==> src/rtl/idct16_seq.sv <==
// idct16_seq: two-pass sequencer for a 16-point IDCT datapath.
// Ports: clk/rst, start/abort control, in_valid/in_ready/load
// input handshake, out_valid/out_ready/out_last output handshake,
// row_idx/pass/shift datapath controls, busy/done status.
module idct16_seq #(
  parameter int LAT  = 3,
  parameter int ROWS = 16
) (
  input  logic       clk,
  input  logic       rst,
  input  logic       start,
  input  logic       abort,
  input  logic       in_valid,
  output logic       in_ready,
  output logic       load,
  output logic       out_valid,
  input  logic       out_ready,
  output logic [3:0] row_idx,
  output logic       pass,
  output logic [3:0] shift,
  output logic       out_last,
  output logic       busy,
  output logic       done
);

  typedef enum logic [1:0] {
    S_IDLE,
    S_ACCEPT,
    S_WAIT,
    S_OUT
  } state_t;

  localparam logic [3:0] ROW_LAST = 4'(ROWS - 1);
  localparam logic [3:0] CNT_INIT = 4'(LAT - 1);
  localparam bit         HAS_WAIT = (LAT > 1);
  localparam logic [3:0] SHIFT_ROW = 4'd7;
  localparam logic [3:0] SHIFT_COL = 4'd12;

  state_t     r_state;
  state_t     w_state_nxt;
  logic [3:0] r_cnt;
  logic [3:0] w_cnt_nxt;
  logic [3:0] r_row;
  logic [3:0] w_row_nxt;
  logic       r_pass;
  logic       w_pass_nxt;
  logic [3:0] r_shift;
  logic       r_done;
  logic       w_done_nxt;
  logic       w_in_hs;
  logic       w_out_hs;
  logic       w_row_last;

  assign in_ready   = (r_state == S_ACCEPT);
  assign load       = in_valid & in_ready;
  assign out_valid  = (r_state == S_OUT);
  assign w_row_last = (r_row == ROW_LAST);
  assign out_last   = out_valid & w_row_last;
  assign busy       = (r_state != S_IDLE);
  assign done       = r_done;
  assign row_idx    = r_row;
  assign pass       = r_pass;
  assign shift      = r_shift;

  assign w_in_hs  = load;
  assign w_out_hs = out_valid & out_ready;

  always_comb begin
    w_state_nxt = r_state;
    w_cnt_nxt   = r_cnt;
    w_row_nxt   = r_row;
    w_pass_nxt  = r_pass;
    w_done_nxt  = 1'b0;
    case (r_state)
      S_IDLE: begin
        if (start) begin
          w_row_nxt   = 4'd0;
          w_pass_nxt  = 1'b0;
          w_state_nxt = S_ACCEPT;
        end
      end
      S_ACCEPT: begin
        if (w_in_hs) begin
          w_cnt_nxt   = CNT_INIT;
          w_state_nxt = HAS_WAIT ? S_WAIT : S_OUT;
        end
      end
      S_WAIT: begin
        w_cnt_nxt = r_cnt - 4'd1;
        // <=1 keeps a stray zero count from spinning through a wrap
        if (r_cnt <= 4'd1) begin
          w_state_nxt = S_OUT;
        end
      end
      S_OUT: begin
        if (w_out_hs) begin
          if (!w_row_last) begin
            w_row_nxt   = r_row + 4'd1;
            w_state_nxt = S_ACCEPT;
          end else if (!r_pass) begin
            w_row_nxt   = 4'd0;
            w_pass_nxt  = 1'b1;
            w_state_nxt = S_ACCEPT;
          end else begin
            w_done_nxt  = 1'b1;
            w_state_nxt = S_IDLE;
          end
        end
      end
      default: w_state_nxt = S_IDLE;
    endcase
    // abort overrides every other transition, including completion
    if (abort) begin
      w_state_nxt = S_IDLE;
      w_cnt_nxt   = 4'd0;
      w_row_nxt   = 4'd0;
      w_pass_nxt  = 1'b0;
      w_done_nxt  = 1'b0;
    end
  end

  always_ff @(posedge clk or posedge rst) begin
    if (rst) begin
      r_state <= S_IDLE;
      r_cnt   <= 4'd0;
      r_row   <= 4'd0;
      r_pass  <= 1'b0;
      r_shift <= SHIFT_ROW;
      r_done  <= 1'b0;
    end else begin
      r_state <= w_state_nxt;
      r_cnt   <= w_cnt_nxt;
      r_row   <= w_row_nxt;
      r_pass  <= w_pass_nxt;
      // shift tracks pass from a register so it never glitches
      r_shift <= w_pass_nxt ? SHIFT_COL : SHIFT_ROW;
      r_done  <= w_done_nxt;
    end
  end

endmodule
==> config.mk <==
export PLATFORM = ihp-sg13g2
export DESIGN_NAME = idct16_seq
export DESIGN_NICKNAME = d
export VERILOG_FILES = /design/src/rtl/idct16_seq.sv
export SDC_FILE = /design/constraint.sdc
export NUM_CORES = 1
export LEC_CHECK = 0
export BUFFER_PORTS_ARGS = -buffer_cell sg13g2_buf_2
export CORE_AREA = 20 20 83 86
export DETAILED_ROUTE_END_ITERATION = 8
export DIE_AREA = 0 0 103 106
export PLACE_DENSITY_LB_ADDON = 0.08
export SLEW_MARGIN = 20
export SYNTH_ARGS = -nofsm -noshare
export SYNTH_HDL_FRONTEND = slang
export SYNTH_SLANG_ARGS = --single-unit
==> constraint.sdc <==
create_clock -name clk -period 1.21 [get_ports clk]
set_clock_uncertainty 0.15 [all_clocks]
set_input_delay 0.242 -clock clk [delete_from_list [all_inputs] [get_ports clk]]
set_output_delay 0.242 -clock clk [all_outputs]
set_load 0.005 [all_outputs]
==> run_results.csv, run 1 <==
group,metric,value,unit
place,io_buffers,19,
logic_synthesis,synth_top_area_share,0.463,
clock_network,clkSlewWorstSetupHoldPaths,80,ps
logic_synthesis,synth.distinct_cells,28,
floorplanning,io-pin-count,21,
sta,min_period,1210,ps
route,firstDrtPassIters,4,
power_and_ir_drop,p_leak,0.136,uW
power_and_ir_drop,seqPwrFrac,0.686,
clock_network,insertion_delay,180,ps
grt,grt_max_degree,9,
clock_network,cts_buffers,3,
critical_path,cp.arrival,1130,ps
critical_path,reg2reg_slack,5,ps
power_and_ir_drop,switching_share,0.191,
run_status,status,"complete, no violations",
floorplanning,initial_core_util,0.364,
sta,rsz0062_at_grt,"yes",
logic_synthesis,synth_nets,94,
route,ant_nets,0,
logic_synthesis,synth.avg_cell_area,15.6,sq um
power_and_ir_drop,p_comb_frac,0.150,
grt,grt_overflow_total,0,
critical_path,path_depth,6,
min_path,min_path_type,"in -> reg",
floorplanning,coreArea,3770,sq um
cells_and_area,final_cells,126,
run,maxCapViolations,0,
critical_path,r2r-start,"r_state[0]",
grt,grt_pass1_vias,743,
critical_path,path_max_fanout,5,
power_and_ir_drop,power_density,521,nW/um^2
clock_network,cts_max_level,1,
sta,hold_viol,0,
critical_path,end_kind,"flop",
logic_synthesis,ys_seq_elements,13,
cells_and_area,fin_nets,133,
grt,antenna_found_initial,0,
power_and_ir_drop,internal_power,721,uW
logic_synthesis,synthTopCellsByArea,"dfrbpq_1, a221oi_1, nor2b_1, nor2_1, buf_8",
sta,hold_slack,77.3,ps
critical_path,path_buf_inv,2,
critical_path,critPathRequiredTime,1130,ps
grt,grtUsagemetal3,0.0639,
floorplanning,die_y,106,um
logic_synthesis,synth_top_cell_by_area,"dfrbpq_1",
critical_path,crit_path_end,"row_idx[3]",
route,drtIter0Drc,62,
logic_synthesis,syn_inst,88,
clock_network,root_buffer,"buf_2",
critical_path,path_delay_family,"simple AND/OR/NAND/NOR gates",
clock_network,cts_sinks,13,
logic_synthesis,yosysWarnings,1,
cells_and_area,design_area,1710,sq um
route,vias_per_cell,5.76,
sta,setup_tns,0,ps
cells_and_area,drive_above_1_share,0.294,
grt,grt_busiest_layer,"Metal2",
cells_and_area,antenna_cells,0,
route,avgRoutedWirePerCell,22.8,um
grt,use_metal2,0.0915,
critical_path,crit_path_cell_trace,"buf_2, nand2b_1, a221oi_1, buf_2, nand4_1, and3_1",
critical_path,path_common_cell,"buf_2",
sta,drv_fanout,0,
power_and_ir_drop,p_total,892,uW
power_and_ir_drop,switching_power,171,uW
sta,relSlewSlack,0.910,
clock_network,cts_tree,"built",
critical_path,cp-start-kind,"flop",
clock_network,cts_buffer_depth,2,
power_and_ir_drop,ir_drop,2920,uV
critical_path,r2r-end,"row_idx[3]",
critical_path,crit_slowest_cell,"dfrbpq_2",
route,vias,726,
sta,max_freq,830,MHz
place,placed_area,1580,sq um
place,place_inst,113,
clock_network,cts_hold_buffers,0,
critical_path,r2r_cells,6,
critical_path,startpoint,"r_state[0]",
grt,grt_usage,0.0379,
route,drcViolationCount,0,
sta,worst_pin_slew,225,ps
sta,drv_slew,0,
grt,grt_pass1_wl,4480,um
logic_synthesis,syn_area,1380,sq um
route,wl,2870,um
floorplanning,rows,16,
power_and_ir_drop,clkPwrFrac,0.164,
sta,timing.final.crit_share,0.996,
logic_synthesis,synth_seq_area_share,0.463,
place,gp_congestion,0.505,
floorplanning,die-area,10900,sq um
cells_and_area,area_delta_synth_final,24.4,%
grt,grtUsagemetal4,0,
sta,finalSetupViolCount,0,
critical_path,criticalPathCategory,"reg -> reg",
place,dp_hpwl,2220,um
floorplanning,die_w,103,um
critical_path,slowest_delay,240,ps
floorplanning,taps,0,
## flip-flops by register name, summed over array words and instances (netlist names)
| signal | cells |
|---|---|
| shift | 2 |
| r_state | 2 |
| done | 1 |
| row_idx | 4 |
| r_cnt | 4 |
## area by class of cell
class,instances,area [sq um]
Fill cell,236,2060
Tie cell,1,7.26
Inverter,6,32.7
Clock inverter,1,5.44
Sequential cell,13,640
Multi-Input combinational cell,60,615
Timing Repair Buffer,42,383
Clock buffer,3,27.2
## worst register-to-register path, stage by stage (launching register included)
cell      delay [ps]
dfrbpq_2         240
buf_2             90
nand2b_1         100
a221oi_1         180
buf_2            130
nand4_1          100
and3_1           110
## synth_stat cells, drive strengths merged
cell type  instances
dfrbpq            13
mux2               2
inv                6
xor2               1
a21oi              5
or2                2
and2               5
a22oi              1
and4               1
and3               1
o21ai              5
buf                8
nor2               8
a21o               1
tiehi              1
nand2b             1
a221oi             4
nand4              2
nor3               5
or3                1
nor2b              6
nand3b             1
nand3              2
nor4               2
nand2              4
## worst min path at each step
stage	slack [ps]	startpoint	end	cells after the start
CTS	80	out_ready	r_state[1]	2
global route	70	out_ready	r_state[1]	2
detailed placement	200	r_cnt[0]	r_cnt[0]	2
floorplan	160	shift[3]	done	2
global placement	190	r_cnt[0]	r_cnt[0]	2
finish	80	out_ready	r_state[1]	2
## cell usage in the layout (no fill, tap or decap), types with 2 or more instances in the layout
master,instances
nand2_1,3
dfrbpq_1,11
nor2_1,7
mux2_1,2
and2_1,4
a221oi_1,4
dfrbpq_2,2
nor3_1,4
buf_1,15
buf_2,28
or2_1,2
nor4_1,2
nand4_1,2
nor2b_1,6
a21oi_1,5
buf_8,2
o21ai_1,5
nand3_1,2
inv_1,7
## cells by family after synthesis
| logic type | count (synthesis) | synth area share |
|---|---|---|
| AOI/OAI and AO/OA | 16 | 0.125 |
| xor gates and xnor gates | 1 | 0.0106 |
| buffers and inverters | 14 | 0.0897 |
| DFF | 13 | 0.463 |
| muxes | 2 | 0.0264 |
| other | 1 | 0.00528 |
| and+or+nand+nor | 41 | 0.280 |
## metrics by stage
stage               setup WS, ps   util
floorplan                    172      -
global placement            57.5  0.418
global route               -54.2  0.453
detailed placement          8.36  0.418
finish                      4.85  0.453
CTS                        -15.6  0.438
## power by group through the flow
stage	clock, uW	combinational (uW)	sequential, uW
after global routing	164	147	612
after global placement	0	111	625
final	146	133	612
after detailed placement	0	111	625
after floorplan	0	84.9	618
after CTS	150	123	612
## routing by layer
metal | vias up | wire length (um)
Metal3 | 18 | 1340
Metal1 | 386 | -
Metal4 | 0 | 32
Metal2 | 322 | 1500
Metal5 | - | 0
## what timing repair did
| action | 4_1_cts | 5_1_grt |
|---|---|---|
| pin swaps | 2 | 2 |
| setup buffers | 3 | 6 |
| hold endpoints to repair | 0 | 0 |
| gates resized for setup | 4 | 7 |
| setup endpoints to repair | 4 | 8 |
(Power assumes the default switching activity.)
==> run 2, diff against run 1 <==
REMOVE_ABC_BUFFERS = 1   (was default)
==> run_results.csv, run 2 (synthesized netlist as in run 1, its figures left out) <==
group,metric,value,unit
run_status,status,"complete, no violations",
critical_path,cp-start-kind,"flop",
min_path,hold_path_depth,2,
cells_and_area,final_cells,122,
grt,grt_pass1_wl,4230,um
grt,antenna_found_initial,0,
power_and_ir_drop,p_leak,0.137,uW
place,io_buffers,19,
sta,drv_fanout,0,
sta,max_freq,857,MHz
critical_path,end_kind,"output pin",
grt,grt_overflow_total,0,
critical_path,critPathRequiredTime,820,ps
floorplanning,initial_core_util,0.364,
floorplanning,io-pin-count,21,
route,ant_nets,0,
floorplanning,rows,16,
cells_and_area,final_util,0.443,
cells_and_area,drive_above_1_share,0.303,
min_path,hp-start,"out_ready",
grt,grt_usage,0.0360,
run,maxCapViolations,0,
floorplanning,die-area,10900,sq um
place,post-place-ws,3.21,ps
sta,rsz0062_at_grt,"yes",
critical_path,r2r-end,"row_idx[3]",
cells_and_area,antenna_cells,0,
place,dp_hpwl,2140,um
sta,setup_ws,43.4,ps
critical_path,cp.arrival,770,ps
critical_path,r2r_cells,6,
sta,relSlewSlack,0.914,
power_and_ir_drop,ir_drop,4640,uV
route,drtIter0Drc,56,
cells_and_area,final_cell_mix,"buf_2, buf_1, dfrbpq_1, nor2_1, inv_1",
critical_path,path_max_fanout,5,
power_and_ir_drop,power_density,526,nW/um^2
clock_network,root_buffer,"buf_2",
route,wl,2780,um
clock_network,cts_hold_buffers,0,
clock_network,cts_max_level,1,
min_path,min_path_type,"in -> reg",
route,vias_per_cell,5.75,
floorplanning,coreArea,3770,sq um
sta,finalSetupViolCount,0,
sta,worst_pin_slew,214,ps
grt,grt_max_degree,9,
cells_and_area,fin_nets,129,
floorplanning,die_y,106,um
clock_network,cts_buffers,3,
critical_path,reg2reg_slack,60,ps
place,place_inst,108,
sta,hold_viol,0,
sta,drv_slew,0,
route,avgRoutedWirePerCell,22.7,um
clock_network,cts_tree,"built",
floorplanning,taps,0,
grt,grt_pass1_vias,665,
cells_and_area,area_delta_synth_final,21.6,%
route,vias,702,
clock_network,cts_sinks,13,
power_and_ir_drop,p_total,879,uW
route,firstDrtPassIters,6,
route,drcViolationCount,0,
place,gp_congestion,0.514,
critical_path,criticalPathCategory,"reg -> out",
clock_network,cts_buffer_depth,2,
critical_path,r2r-start,"row_idx[0]",
min_path,min_to,"r_state[1]",
cells_and_area,fillers,245,
sta,min_period,1170,ps
cells_and_area,final_common_cell,"buf_2",
floorplanning,die_w,103,um
clock_network,clkSlewWorstSetupHoldPaths,80,ps
sta,timing.final.crit_share,0.964,
clock_network,insertion_delay,180,ps
run 2: changes by cell type in the layout (fill, tap and decap cells not counted):
cell / change
and4_2: -1
dfrbpq_2: +2
dfrbpq_1: -2
buf_1: -3
buf_4: +1
buf_8: -1
and4_1: +1
buf_2: -1
run 2: worst max-delay path, stage by stage (launching register included):
cell and delay (ps):
dfrbpq_2 230, buf_2 90, and2_2 120, and2_1 90
buf_2 70
run 2: layer usage:
layer   global-route usage  vias to the layer above  part of all wire  wire length, um
Metal3              0.0576                       27              0.46             1290
Metal2              0.0915                      298              0.49             1370
Metal1                   -                      377                 -                -
Metal4                   0                        0             0.044              122
Metal5                   0                        -                 0                0
run 2: where the power goes:
part	internal, uW	switching [uW]	total [uW]
registers	599	11.4	610
logic	64.5	64.0	129
clock network	52.5	88.3	141
run 2: final cells by class:
class | count | area [sq um] | area share
Sequential cell | 13 | 644 | 0.385
Multi-Input combinational cell | 60 | 613 | 0.367
Timing Repair Buffer | 38 | 343 | 0.205
Inverter | 6 | 32.7 | 0.0195
Clock buffer | 3 | 27.2 | 0.0163
Tie cell | 1 | 7.26 | 0.00434
Clock inverter | 1 | 5.44 | 0.00325
run 2: timing repair:
action                                  4_1_cts  5_1_grt
pin swaps                                     1        3
endpoints found under the setup margin        5        6
gates resized for setup                       8        3
setup buffers                                 4        6
run 2: per-stage QoR:
step | TNS (ps) | cell area [sq um] | hold slack (ps)
2_1_floorplan | 0 | 1280 | 148
3_3_place_gp | 0 | 1520 | 184
3_5_place_dp | 0 | 1520 | 186
4_1_cts | 0 | 1600 | 77.4
5_1_grt | -93.0 | 1670 | 69.9
6_report | 0 | 1670 | 78.5
run 2: worst max path at each step:
stage / start / end / cells past startpoint
floorplan: r_state[1] / row_idx[3] / 4
global placement: start / row_idx[3] / 5
detailed placement: start / row_idx[3] / 5
CTS: row_idx[3] / out_last / 3
global route: r_state[0] / row_idx[1] / 6
finish: r_state[0] / out_last / 4
==> run 3, diff against run 2 <==
ABC_AREA = 1   (was default)
BUFFER_PORTS_ARGS = -buffer_cell sg13g2_buf_4   (was -buffer_cell sg13g2_buf_2)
==> run_results.csv, run 3 <==
group,metric,value,unit
run_status,status,"complete, no violations",
clock_network,cts_buffer_depth,2,
floorplanning,taps,0,
power_and_ir_drop,ir_drop,5210,uV
cells_and_area,final_common_cell,"nand2_1",
floorplanning,io-pin-count,21,
route,ant_nets,0,
grt,grt_overflow_total,0,
cells_and_area,final_cell_mix,"nand2_1, inv_1, buf_4, nor2_1, nand3_1",
min_path,hp-start,"out_ready",
critical_path,r2r_cells,7,
logic_synthesis,syn_area,1400,sq um
logic_synthesis,synth_top_cell_by_area,"dfrbpq_1",
sta,min_period,1150,ps
grt,grt_pass1_vias,776,
grt,grt_pass1_wl,4510,um
critical_path,cp.arrival,750,ps
clock_network,insertion_delay,170,ps
route,firstDrtPassIters,4,
clock_network,clkSlewWorstSetupHoldPaths,80,ps
route,dr_wl_metal3,1270,um
sta,timing.final.crit_share,0.947,
critical_path,r2r-start,"row_idx[0]",
grt,grt_usage,0.0375,
sta,finalSetupViolCount,0,
place,dp_hpwl,2250,um
run,maxCapViolations,0,
place,io_buffers,19,
route,vias,727,
logic_synthesis,ys.flop_type,"dfrbpq_1",
critical_path,reg2reg_slack,120,ps
logic_synthesis,synth.avg_cell_area,12.5,sq um
clock_network,cts_max_level,1,
sta,drv_slew,0,
logic_synthesis,yosysWarnings,1,
route,drtIter0Drc,62,
floorplanning,rows,16,
floorplanning,die-area,10900,sq um
min_path,min_to,"done",
route,wl_metal4,12,um
cells_and_area,fin_nets,146,
cells_and_area,antenna_cells,0,
cells_and_area,final_cells,139,
power_and_ir_drop,p_leak,0.133,uW
floorplanning,coreArea,3770,sq um
route,wl,2740,um
sta,hold_viol,0,
clock_network,root_buffer,"buf_2",
sta,setup_ws,63.8,ps
logic_synthesis,ys_seq_elements,13,
min_path,min_path_type,"in -> reg",
critical_path,path_max_fanout,4,
cells_and_area,ff_latch_area,644,sq um
min_path,hold_path_depth,3,
route,avgRoutedWirePerCell,19.7,um
place,post-place-ws,70.1,ps
floorplanning,die_w,103,um
clock_network,cts_tree,"built",
logic_synthesis,yosysMostFrequentCell,"nand2_1",
logic_synthesis,synth_seq_area_share,0.455,
critical_path,r2r-end,"row_idx[3]",
critical_path,criticalPathCategory,"reg -> out",
place,place_inst,135,
critical_path,end_kind,"output pin",
floorplanning,initial_core_util,0.371,
place,placed_area,1720,sq um
route,wl_metal2,1460,um
floorplanning,die_y,106,um
logic_synthesis,synthTopCellsByArea,"dfrbpq_1, nand2_1, nor2_1, nand3_1, inv_1",
route,vias_per_cell,5.23,
sta,worst_pin_slew,202,ps
cells_and_area,fillers,237,
place,gp_congestion,0.503,
cells_and_area,design_area,1780,sq um
logic_synthesis,synth_top_area_share,0.455,
logic_synthesis,syn_inst,112,
cells_and_area,multiInputGateArea,655,sq um
sta,drv_fanout,0,
grt,antenna_found_initial,0,
route,drcViolationCount,0,
grt,grt_max_degree,9,
logic_synthesis,yosys-top-cells-count,"nand2_1, inv_1, nor2_1, dfrbpq_1, nand3_1",
cells_and_area,drive_above_1_share,0.259,
clock_network,cts_buffers,3,
cells_and_area,area_delta_synth_final,27.1,%
sta,max_freq,872,MHz
critical_path,critPathRequiredTime,820,ps
critical_path,cp-start-kind,"flop",
sta,relSlewSlack,0.919,
clock_network,cts_sinks,13,
logic_synthesis,synth.distinct_cells,17,
power_and_ir_drop,power_density,706,nW/um^2
sta,hold_slack,101,ps
## run 3: layout make-up
class / instances / area share
tie: 1 / 0.00408
sequential: 13 / 0.362
multi-input combinational: 77 / 0.368
clock buffer: 3 / 0.0153
clock inverter: 1 / 0.00306
inverter: 18 / 0.0550
timing repair buffer: 26 / 0.193
## run 3: logic make-up (layout without fill, tap and decap cells)
kind of cell	after synthesis	count (layout)	synth area share
other	1	1	0.00518
XOR/XNOR	1	1	0.0104
AND/OR/NAND/NOR	65	65	0.369
AO/OA/AOI/OAI	11	11	0.0751
buffers and inverters	21	48	0.0855
flip-flops	13	13	0.455
## run 3: timing repair
item,in CTS,in global routing
hold buffers,0,0
setup buffers,0,1
pin swaps,0,1
endpoints found under the setup margin,2,12
gates resized for setup,4,5
gates cloned,0,0
## run 3: worst max path at each step
stage | endpoint | startpoint | depth (start not counted)
finish | load | r_state[1] | 5
global placement | row_idx[1] | r_state[0] | 7
floorplan | row_idx[0] | r_state[0] | 6
CTS | load | r_state[1] | 5
global route | load | r_state[1] | 5
detailed placement | row_idx[0] | r_state[0] | 7
## run 3: metrics by stage
stage          setup TNS, ps  power [uW]   util
6_report                   0        1260  0.472
5_1_grt                -13.7        1350  0.472
4_1_cts                    0        1250  0.466
3_5_place_dp               0        1110  0.456
3_3_place_gp               0        1100  0.456
2_1_floorplan              0         959      -
## run 3: power by group
group | switching, uW | internal (uW) | total [uW]
clock network | 85.9 | 52.4 | 138
registers | 44.3 | 687 | 731
logic | 228 | 160 | 388
## run 3: critical path, stage by stage, from the launching register on
cell	delay (ps)
dfrbpq_2	220
buf_1	90
inv_1	40
nand2_2	60
nor2_2	70
buf_4	100
## run 3: routing by layer
layer / GRT usage / part of all wire / up-vias
Metal1: - / - / 407
Metal2: 0.0910 / 0.53 / 316
Metal3: 0.0629 / 0.46 / 4
Metal4: 0 / 0.0044 / 0
Metal5: 0 / 0 / -
